--- config.mk ---
export PLATFORM = asap7
export DESIGN_NAME = backlight_fade_ctrl
export DESIGN_NICKNAME = d
export VERILOG_FILES = /design/src/rtl/backlight_fade_ctrl.sv
export SDC_FILE = /design/constraint.sdc
export NUM_CORES = 1
export LEC_CHECK = 0
export BUFFER_PORTS_ARGS = -buffer_cell BUFx4_ASAP7_75t_R
export CORE_MARGIN = 1
export CORE_UTILIZATION = 45
export CORNER = BC
export DETAILED_ROUTE_END_ITERATION = 8
export PLACE_DENSITY = 0.66
export SLEW_MARGIN = 20
export SYNTH_ARGS = -nofsm -noshare
export SYNTH_HDL_FRONTEND = slang
export SYNTH_SLANG_ARGS = --single-unit
--- constraint.sdc ---
# times in ps, capacitances in fF
create_clock -name CLK -period 680 [get_ports CLK]
set_input_delay 136 -clock CLK [delete_from_list [all_inputs] [get_ports CLK]]
set_output_delay 136 -clock CLK [all_outputs]
set_load 1 [all_outputs]
--- src/rtl/backlight_fade_ctrl.sv ---
// backlight_fade_ctrl: ramps the PWM duty code one LSB per prescaler tick toward the effective target; optional auto-dim via IDLE_DIM_EN
module backlight_fade_ctrl #(
   parameter int STEP_DIV      = 4096,
   parameter int DEFAULT_LEVEL = 24,
   parameter int DIM_LEVEL     = 4,
   parameter int IDLE_TIMEOUT  = 1 << 20
) (
   input  logic       CLK,
   input  logic       nRST,
   input  logic       Enable,
   input  logic [4:0] Target_Val,
   input  logic       Target_WR,
   input  logic       Activity,
   output logic [4:0] Duty_Val,
   output logic       Busy,
   output logic       Dimmed
);
   localparam int PW = $clog2(STEP_DIV);
   localparam logic [PW-1:0] PS_MAX = PW'(STEP_DIV - 1);
   localparam logic [4:0] DEF_L = 5'(DEFAULT_LEVEL);
   localparam logic [4:0] DIM_L = 5'(DIM_LEVEL);
   typedef enum logic [1:0] {IDLE, UP, DOWN} state_e;
   logic [PW-1:0] ps_q, ps_d;
   logic [4:0] duty_q, duty_d, tgt_q, tgt_d, et;
   logic dim_q, tick;
   state_e state;
`ifdef IDLE_DIM_EN
   localparam int IW = $clog2(IDLE_TIMEOUT);
   localparam logic [IW-1:0] IDLE_MAX = IW'(IDLE_TIMEOUT - 1);
   logic [IW-1:0] idle_q, idle_d;
   logic dim_d;
   // idle counter runs while lit and undimmed; user activity, writes or disable clear it and undim
   always_comb begin
      idle_d = idle_q;
      dim_d  = dim_q;
      if (!Enable || Activity || Target_WR) begin
         idle_d = '0;
         dim_d  = 1'b0;
      end else if (!dim_q) begin
         if (idle_q == IDLE_MAX) dim_d = 1'b1;
         else idle_d = idle_q + 1'b1;
      end
   end
   // idle counter and dim flag registers
   always_ff @(posedge CLK or negedge nRST) begin
      if (!nRST) begin
         idle_q <= '0;
         dim_q  <= 1'b0;
      end else begin
         idle_q <= idle_d;
         dim_q  <= dim_d;
      end
   end
`else
   logic unused_activity;
   assign unused_activity = Activity;
   assign dim_q = 1'b0;
`endif
   // effective target, ramp direction and next duty; saturation is implicit since ET stays in 0..31
   always_comb begin
      et     = !Enable ? 5'd0 : (dim_q && DIM_L < tgt_q) ? DIM_L : tgt_q;
      state  = duty_q < et ? UP : duty_q > et ? DOWN : IDLE;
      tick   = ps_q == PS_MAX;
      ps_d   = tick ? '0 : ps_q + 1'b1;
      duty_d = !tick ? duty_q : state == UP ? duty_q + 5'd1 : state == DOWN ? duty_q - 5'd1 : duty_q;
      tgt_d  = Target_WR ? Target_Val : tgt_q;
   end
   // prescaler, duty and target registers
   always_ff @(posedge CLK or negedge nRST) begin
      if (!nRST) begin
         ps_q   <= '0;
         duty_q <= 5'd0;
         tgt_q  <= DEF_L;
      end else begin
         ps_q   <= ps_d;
         duty_q <= duty_d;
         tgt_q  <= tgt_d;
      end
   end
   assign Duty_Val = duty_q;
   assign Busy     = nRST && state != IDLE;
   assign Dimmed   = dim_q;
endmodule
After elaboration in Yosys (flattened, before gate mapping). Index checks and enable logic that the tools add are counted.

Flip-flop bits (word level): 22. Input port bits: 10. Word-level logic and storage cells: 21. Output and inout bits: 7.

Add/subtract/negate cells: 3. Muxes and demuxes: 6. Equality and inequality tests: 3. Magnitude comparators: 2. Reductions and logical operators: 4.

Operators with widths (number): 2-to-1 mux 5 bit (3); adder 12 x 1 -> 12 bit (second input constant) (1); equality test 12 bit (second input constant) (1); 2-to-1 mux 12 bit (1); adder 5 x 1 -> 5 bit (second input constant) (1); > comparator 5 bit (1); less-than comparator 5 bit (1); subtractor 5 x 1 -> 5 bit (second input constant) (1); 2-to-1 mux 2 bit (2); nonzero test 2 bit (2); equality test 2 x 1 -> 1 bit (second input constant) (1); equality test 2 bit (second input constant) (1); AND reduction 2 bit (1); logical AND 1 bit (1).

Depth between registers and ports, before layout. Gate-level depths: netlist (run 1).

Word-level depth: 7. Mapped depth: 12.

Worst setup path before layout (run 1). No wires, ideal clock.

Kind: input to register. Start: input Enable. End: register duty_q[3] (netlist: Duty_Val[3]). Path buffers: 1. Data arrival time: 358.0 ps. Setup slack: 306.7 ps. Stages: 12. Setup time: 15.3 ps. Cells stage by stage: INVx1 > OR3x1 > AND2x2 > OA211x2 > BUFx2 > NOR2x1 > FAx1 > FAx1 > INVx1 > OA21x2 > OR3x1 > XNOR2x1.

Cells in the longest elaborated chain, start to end: 7. Elaborated cells on any way between the ends: 10.

Ends and longest elaborated chain: start, declared (RTL line 10) `input logic Enable,`; 2-to-1 mux 5 bit * (RTL line 61) `et = !Enable ? 5'd0 : (dim_q && DIM_L < tgt_q) ? DIM_L : tgt_q;`; > comparator 5 bit (RTL line 62) `state = duty_q < et ? UP : duty_q > et ? DOWN : IDLE;`; 2-to-1 mux 2 bit (RTL line 62); 2-to-1 mux 2 bit * (RTL line 62); equality test 2 x 1 -> 1 bit or equality test 2 bit (tied branches) (RTL line 65) `duty_d = !tick ? duty_q : state == UP ? duty_q + 5'd1 : state == DOWN ? duty_q - 5'd1 : duty_q;`; nonzero test 2 bit (no source line); AND reduction 2 bit (no source line); end signal, assigned (RTL line 76) `duty_q <= duty_d;`; end, declared (RTL line 24) `logic [4:0] duty_q, duty_d, tgt_q, tgt_d, et;`.

Every way passes the cells marked *; elsewhere a longest branch is shown, timed or not. A chain may end at the register's enable or synchronous reset.

Worst setup path after layout (run 1).
Start: input Enable. End: output Busy.

Cells in the longest elaborated chain, start to end: 6. Elaborated cells on any way between the ends: 7.

Ends and longest elaborated chain: 2-to-1 mux 5 bit * (RTL line 61); > comparator 5 bit (RTL line 62); 2-to-1 mux 2 bit (RTL line 62); 2-to-1 mux 2 bit * (RTL line 62); nonzero test 2 bit * (RTL line 81) `assign Busy = nRST && state != IDLE;`; logical AND 1 bit * (RTL line 81); end, declared (RTL line 15) `output logic Busy,`.

Marked as above.

==> results.json, run 1 <==
{
  "synth.distinct_cells": 32,
  "rsz0062_at_grt": "no",
  "design_area_um2": 21.8,
  "overflow": 0,
  "drt_iter0_markers": 19,
  "drt_pre_antenna_iters": 2,
  "routed_wl_um": 271,
  "cts_setup_buffers": 0,
  "ant_nets": 0,
  "comb_power_share": 0.197,
  "cts_tree": "built",
  "cap_violations": 0,
  "rr_worst_depth": 11,
  "vias_per_cell": 5.62,
  "insertion_delay_ps": 36,
  "ys_warn_count": 1,
  "cts_max_level": 1,
  "cts_sinks": 22,
  "diodes": 0,
  "fin_cells": 200,
  "cpMostUsedCell": "BUFx4",
  "critPathKind": "input pin to primary output",
  "place.gp.congestion": 0.507,
  "hold-path-endpoint": "ps_q[0]$_DFF_PN0_",
  "worstSetupStartpoint": "Enable",
  "tns_ps": 0,
  "start_util": 0.462,
  "wl_m2_um": 106,
  "cp.arrival_ps": 277,
  "cts_hold_buf": 0,
  "r2r_setup_slack_ps": 367,
  "finalNetCount": 167,
  "hp-class": "flip-flop to flip-flop",
  "netlist_area_um2": 18.1,
  "clock_path_buffers": 2,
  "die_w_um": 8.35,
  "period_share": 0.607,
  "path_max_fanout": 7,
  "holdCritStartpoint": "ps_q[0]$_DFF_PN0_",
  "io_buffer_count": 14,
  "critPathMaxStageDelay_ps": 24,
  "slew_headroom": 0.807,
  "p_sw_frac": 0.343,
  "wl_m4_um": 21,
  "row_count": 23,
  "finalSetupViolations": 0,
  "cts_made_buffers": 3,
  "finalPower_mw": 0.0717,
  "pwr-share-seq": 0.488,
  "vias": 1124,
  "synth_area_leaders": "DFFASRHQNx1 (46%), XOR2x2 (7.1%), AO21x1 (4.3%)",
  "power.density_mw_per_mm2": 3290,
  "die_area_um2": 69.7,
  "yosys_register_bits": 22,
  "end_kind": "primary output",
  "cp_slowest_cell": "AO221x1",
  "wire_per_inst_um": 1.36,
  "synth_cells": 119,
  "whs_path_depth": 0,
  "grt_max_degree": 24,
  "grt_pass1_wl_um": 468,
  "min_period_ps": 413,
  "synth_top_area_share": 0.460,
  "timing.fmax_mhz": 2420,
  "switching_power_mw": 0.0245,
  "cts_resized": 0,
  "m3WireLength_um": 134,
  "synth_area_leader_cell": "DFFASRHQNx1",
  "synth_area_per_cell_um2": 0.152,
  "syn_to_final_growth_pct": 20.3,
  "grt_pass1_vias": 1069,
  "status": "complete, no violations",
  "hold_viol": 0,
  "p_clk_frac": 0.315,
  "drc": 0,
  "die_h_um": 8.35,
  "worstMarginPinSlew_ps": 61.8,
  "layout-drive-gt1-share": 0.344,
  "fin_skew_ps": 3.41,
  "crit_family": "buffers and inverters",
  "slew_viol_final": 0,
  "cp-start-kind": "input pin",
  "ys_seq_area_frac": 0.460,
  "ios": 17,
  "clk_pin_slew_worst_paths_ps": 28,
  "root_buffer": "BUFx2",
  "coreArea_um2": 39.2,
  "internal_power_mw": 0.0471,
  "crit_chain": "BUFx4 > INVx1 > OR3x1 > AO221x1 > AOI211x1 > NOR2x1 > BUFx4",
  "post-route-util": 0.556,
  "post_dp_cell_area_um2": 21.5,
  "regToRegStartpoint": "Duty_Val[3]$_DFFE_PN0P_",
  "path_buf_inv": 3,
  "placed_cells": 196,
  "cp.required_ps": 544,
  "grt_usage": 0.0538,
  "leakage_nw": 11.3,
  "irDropWorstVdd_uv": 1170,
  "hpwl_um": 217,
  "rr_endpoint": "Duty_Val[3]$_DFFE_PN0P_"
}
[how the worst max path moves through the flow]
stage	to	slack [ps]	cells past startpoint
floorplan	Duty_Val[3]$_DFFE_PN0P_	307	12
global placement	Busy	268	7
detailed placement	Busy	268	7
CTS	Busy	268	7
global route	Busy	263	7
finish	Busy	267	7
[layer usage]
metal  part of all wire  global-route usage
M5                0.033              0.0222
M7                    0                   0
M6                    0                   0
M2                 0.39               0.117
M3                 0.49               0.103
M4                0.077              0.0224
[power by group through the flow]
stage               clock, mW  combinational, mW  sequential [mW]
global placement            0             0.0139           0.0360
floorplan                   0             0.0109           0.0359
global route           0.0241             0.0149           0.0351
detailed placement          0             0.0141           0.0360
CTS                    0.0231             0.0141           0.0350
finish                 0.0226             0.0141           0.0350
[metrics by stage]
| stage | hold slack [ps] | setup WS, ps |
|---|---|---|
| finish | 40.7 | 267 |
| global placement | 42.7 | 268 |
| CTS | 40.9 | 268 |
| detailed placement | 43.3 | 268 |
| global route | 42.2 | 263 |
| floorplan | 40.1 | 307 |
[registers in the layout, indices dropped and copies added (netlist names)]
name,count
Duty_Val,5
ps_q,12
tgt_q,5
[kinds of logic (layout without fill, tap and decap cells)]
logic type,count (synthesis),after routing,synth area share
xor+xnor,11,11,0.0981
flops,22,22,0.460
simple gates,34,34,0.182
other cells,2,23,0.00482
compound gates,28,28,0.172
buf+inv,19,33,0.0531
fa+ha+maj,3,3,0.0297
[cell usage in the layout (no fill, tap or decap), drive strengths merged]
| master | count |
|---|---|
| TIELO | 1 |
| TIEHI | 22 |
| OAI21 | 5 |
| OA21 | 6 |
| MAJ | 1 |
| NAND2 | 2 |
| AND3 | 2 |
| AO21 | 9 |
| OA222 | 1 |
| AOI211 | 1 |
| OR3 | 7 |
| AND2 | 8 |
| XOR2 | 8 |
| INV | 16 |
| NOR3 | 2 |
| OR4 | 2 |
| OR5 | 1 |
| AOI21 | 1 |
| BUF | 17 |
| NOR2 | 8 |
| OR2 | 2 |
| DFFASRHQN | 22 |
| AOI22 | 2 |
| XNOR2 | 3 |
| OA211 | 2 |
| FA | 2 |
| AO221 | 1 |
[worst reg2reg max path: cells and delay by family, from the launching register on]
| family | cells | stage delay [ps] |
|---|---|---|
| adders and majority gates | 2 | 58 |
| buffers and inverters | 2 | 43 |
| and+or+nand+nor | 3 | 65 |
| xor gates and xnor gates | 1 | 16 |
| DFF | 1 | 65 |
| AOI/OAI and AO/OA | 3 | 55 |
[final cells by class]
class	instances	area, um2
Inverter	15	0.656
Multi-Input combinational cell	76	8.75
Tie cell	23	1.01
Clock buffer	3	0.219
Fill cell	214	17.4
Tap cell	46	1.34
Sequential cell	22	8.34
Timing Repair Buffer	14	1.43
Clock inverter	1	0.0729
[synthesized netlist by cell type]
cell type    instances
AO21x1               9
NAND2x1              2
XOR2x2               8
OR4x2                1
INVx1               15
AO221x1              1
MAJx2                1
BUFx2                3
DFFASRHQNx1         22
AND3x1               2
OA21x2               6
OR2x2                2
OR5x1                1
TIEHIx1              1
AND2x2               8
AOI21x1              1
OAI21x1              5
OR3x1                3
FAx1                 2
NOR3x1               2
AOI22x1              2
OR3x2                2
BUFx3                1
TIELOx1              1
XNOR2x1              1
OA222x2              1
NOR2x1               8
XNOR2x2              2
OA211x2              2
OR4x1                1
AOI211x1             1
OR3x4                2
Power figures use the tool's default switching activity.
==> run 2: changes to the inputs <==
Settings changed: PLACE_DENSITY 0.66 to 0.68.
Clock period 680 ps to 350 ps, I/O delays scaled along.
==> results.json, run 2 (synthesis results as in run 1) <==
{
  "status": "complete, no violations",
  "rsz0062_at_grt": "no",
  "min_period_ps": 299,
  "vias_per_cell": 5.42,
  "coreArea_um2": 39.2,
  "wire_per_inst_um": 1.30,
  "finalSetupViolations": 0,
  "timing.fmax_mhz": 3350,
  "cts_sinks": 22,
  "end_kind": "flip-flop",
  "tns_ps": 0,
  "clock_path_buffers": 2,
  "hp-class": "input pin to asynchronous set/reset pin",
  "die_area_um2": 69.7,
  "row_count": 23,
  "drt_pre_antenna_iters": 3,
  "cts_made_buffers": 3,
  "hold_viol": 0,
  "root_buffer": "BUFx2",
  "routed_wl_um": 262,
  "diodes": 0,
  "io_buffer_count": 14,
  "worstMarginPinSlew_ps": 60.0,
  "die_h_um": 8.35,
  "cp.arrival_ps": 323,
  "post-route-util": 0.558,
  "grt_max_degree": 24,
  "cts_max_level": 1,
  "top_register": "ps_q",
  "die_w_um": 8.35,
  "grt_pass1_wl_um": 451,
  "hold_slack_ps": 35.5,
  "largest_register_ffs": 12,
  "place.gp.congestion": 0.480,
  "period_share": 0.853,
  "hpwl_um": 215,
  "grt_usage": 0.0506,
  "cp.required_ps": 375,
  "drt_iter0_markers": 23,
  "cp-start-kind": "flip-flop",
  "grt_pass1_vias": 1090,
  "overflow": 0,
  "fin_skew_ps": 2.72,
  "drc": 0,
  "leakage_nw": 11.3,
  "ant_nets": 0,
  "finalNetCount": 168,
  "cap_violations": 0,
  "insertion_delay_ps": 35,
  "start_util": 0.462,
  "finalPower_mw": 0.139,
  "clk_pin_slew_worst_paths_ps": 28,
  "cts_resized": 0,
  "critPathKind": "flip-flop to flip-flop",
  "cts_tree": "built",
  "path_max_fanout": 5,
  "irDropWorstVdd_uv": 1930,
  "slew_headroom": 0.812,
  "syn_to_final_growth_pct": 20.7,
  "vias": 1090,
  "slew_viol_final": 0,
  "power.density_mw_per_mm2": 6350,
  "cts_hold_buf": 0,
  "layout_common_cells": "DFFASRHQNx1 (22), TIEHIx1 (22), INVx1 (15)",
  "layout-drive-gt1-share": 0.348,
  "ios": 17,
  "cts_setup_buffers": 0
}
## run 2: where the power goes
group,switching (mW),internal [mW]
registers,0.00230,0.0656
clock network,0.0298,0.0134
logic,0.0151,0.0129
## run 2: layout make-up
cell class | instances | area [um2]
fillers | 216 | 17.3
clock buffers | 3 | 0.219
tie cells | 23 | 1.01
well taps | 46 | 1.34
inverters | 15 | 0.656
multi-input cells | 76 | 8.75
repair buffers | 15 | 1.52
clock inverters | 1 | 0.0729
flip-flops and latches | 22 | 8.34
## run 2: stage by stage
stage               area (um2)  instances  worst slack, ps
finish                    21.9        201             51.4
global route              21.9        201             40.6
CTS                       21.9        201             51.0
detailed placement        21.6        197             19.8
global placement          21.6        197             24.3
floorplan                 19.1        140             42.7
## run 2: critical path, stage by stage, from the launching register on
cell         delay (ps)
DFFASRHQNx1          55
INVx1                30
OAI21x1              14
MAJx2                21
OA211x2              34
NOR2x1               15
FAx1                 28
FAx1                 25
INVx1                15
OA21x2               16
OR3x1                23
XNOR2x1              10
## run 2: layer usage
metal  part of all wire  routed length, um  track usage  up-vias
M1                    -                  -            -      435
M2                 0.39                103        0.110      610
M3                 0.50                132        0.102       34
M4                0.061                 16       0.0139       11
M5                0.034                  9       0.0222        0
M6                    0                  0            0        0
M7                    0                  0            0        -
## run 2: worst paths after layout
check / start / end / slack [ps] / cells past startpoint
worst max-delay path: Duty_Val[1]$_DFFE_PN0P_ / Duty_Val[3]$_DFFE_PN0P_ / 51 / 11
worst min-delay path: nRST / Duty_Val[4]$_DFFE_PN0P_ / 35 / 1
worst max register to register: Duty_Val[1]$_DFFE_PN0P_ / Duty_Val[3]$_DFFE_PN0P_ / 51 / 11
worst min register to register: ps_q[0]$_DFF_PN0_ / ps_q[0]$_DFF_PN0_ / 41 / 0
max in group asynchronous: nRST / tgt_q[3]$_DFFE_PN1P_ / 282 / 1
min in group CLK: ps_q[0]$_DFF_PN0_ / ps_q[0]$_DFF_PN0_ / 41 / 0
==> run 3: changes to the inputs <==
Settings changed: BUFFER_PORTS_ARGS -buffer_cell BUFx4_ASAP7_75t_R to unset, CORE_UTILIZATION 45 to 39, DONT_BUFFER_PORTS set to 1, PLACE_DENSITY 0.68 to unset.
==> results.json, run 3 (synthesis results as in run 1) <==
{
  "rsz0062_at_grt": "no",
  "min_period_ps": 304,
  "finalNetCount": 154,
  "fin_skew_ps": 3.85,
  "drt_pre_antenna_iters": 3,
  "die_area_um2": 77.8,
  "drc": 0,
  "layout-drive-gt1-share": 0.284,
  "row_count": 24,
  "cts_made_buffers": 3,
  "drt_iter0_markers": 25,
  "syn_to_final_growth_pct": 13.2,
  "die_h_um": 8.82,
  "post-place-ws_ps": 30.9,
  "slew_headroom": 0.802,
  "routed_wl_um": 269,
  "die_w_um": 8.82,
  "io_buffer_count": 0,
  "largest_register_ffs": 12,
  "power.density_mw_per_mm2": 6500,
  "wire_per_inst_um": 1.42,
  "p_sw_frac": 0.337,
  "switching_power_mw": 0.0449,
  "period_share": 0.868,
  "irDropWorstVdd_uv": 1690,
  "path_max_fanout": 5,
  "rr_worst_depth": 11,
  "hpwl_um": 215,
  "ant_nets": 0,
  "vias": 1062,
  "start_util": 0.415,
  "tns_ps": 0,
  "insertion_delay_ps": 36,
  "clock_path_buffers": 2,
  "hold_viol": 0,
  "grt_pass1_vias": 1008,
  "comb_power_share": 0.156,
  "pwr-share-seq": 0.509,
  "coreArea_um2": 43.7,
  "leakage_nw": 10.0,
  "cts_resized": 0,
  "critPathKind": "flip-flop to flip-flop",
  "end_kind": "flip-flop",
  "cap_violations": 0,
  "grt_pass1_wl_um": 456,
  "cts_max_level": 1,
  "cp.required_ps": 373,
  "grt_max_degree": 24,
  "cp.arrival_ps": 327,
  "ios": 17,
  "diodes": 0,
  "cp-start-kind": "flip-flop",
  "cts_setup_buffers": 0,
  "worstMarginPinSlew_ps": 63.3,
  "setup_ws_ps": 46.3,
  "vias_per_cell": 5.62,
  "cts_hold_buf": 0,
  "finalSetupViolations": 0,
  "status": "complete, no violations",
  "cts_sinks": 22,
  "place.gp.congestion": 0.502,
  "hp-class": "input pin to asynchronous set/reset pin",
  "slew_viol_final": 0,
  "cts_tree": "built",
  "timing.fmax_mhz": 3290,
  "internal_power_mw": 0.0885,
  "layout_common_cells": "DFFASRHQNx1 (22), TIEHIx1 (22), INVx1 (15)",
  "top_register": "ps_q",
  "root_buffer": "BUFx2",
  "overflow": 0,
  "clk_pin_slew_worst_paths_ps": 30,
  "p_clk_frac": 0.335,
  "grt_usage": 0.0460
}
-- run 3: changes by cell type in the layout (fill, tap and decap cells not counted), sizes merged --
cell,previous run,this run
BUF,18,4
-- run 3: layer usage --
metal  routed length, um  track usage  vias to the layer above
M7                     0            0                        -
M6                     0            0                        0
M5                     6       0.0150                        0
M4                    20       0.0192                        8
M3                   136       0.0902                       39
M2                   105        0.101                      607
M1                     -            -                      408
-- run 3: worst paths after layout --
kind,slack (ps),endpoint,start
worst max-delay path,46,Duty_Val[3]$_DFFE_PN0P_,Duty_Val[1]$_DFFE_PN0P_
worst min-delay path,12,ps_q[10]$_DFF_PN0_,nRST
worst max register to register,46,Duty_Val[3]$_DFFE_PN0P_,Duty_Val[1]$_DFFE_PN0P_
worst min register to register,41,ps_q[0]$_DFF_PN0_,ps_q[0]$_DFF_PN0_
max in group asynchronous,316,tgt_q[3]$_DFFE_PN1P_,nRST
min in group CLK,30,tgt_q[4]$_DFFE_PN1P_,Target_Val[4]
-- run 3: cell type report --
class | count | area, um2
clock buffers | 3 | 0.219
inverters | 15 | 0.656
clock inverters | 1 | 0.0729
fillers | 249 | 23.2
multi-input cells | 76 | 8.75
well taps | 48 | 1.40
repair buffers | 1 | 0.0875
tie cells | 23 | 1.01
flip-flops and latches | 22 | 8.34
-- run 3: metrics by stage --
stage | instances | instance area (um2) | hold WS, ps | utilization | power (mW)
floorplan | 140 | 19.1 | 40.1 | - | 0.0909
global placement | 185 | 20.2 | 42.1 | 0.463 | 0.0904
detailed placement | 185 | 20.2 | 42.4 | 0.463 | 0.0908
CTS | 189 | 20.5 | 11.3 | 0.469 | 0.134
global route | 189 | 20.5 | 9.63 | 0.469 | 0.138
finish | 189 | 20.5 | 11.6 | 0.469 | 0.133
-- run 3: worst max-delay path, cell delays in order, from the launching register on --
cell         delay [ps]
DFFASRHQNx1          55
INVx1                32
OAI21x1              15
MAJx2                21
OA211x2              33
NOR2x1               15
FAx1                 30
FAx1                 25
INVx1                15
OA21x2               16
OR3x1                23
XNOR2x1               9
-- run 3: power by group through the flow --
stage	clock network, mW	registers (mW)	logic (mW)
after floorplan	0	0.0698	0.0211
after global placement	0	0.0699	0.0205
after detailed placement	0	0.0699	0.0208
after CTS	0.0456	0.0679	0.0208
after global routing	0.0479	0.0681	0.0220
final	0.0447	0.0679	0.0209
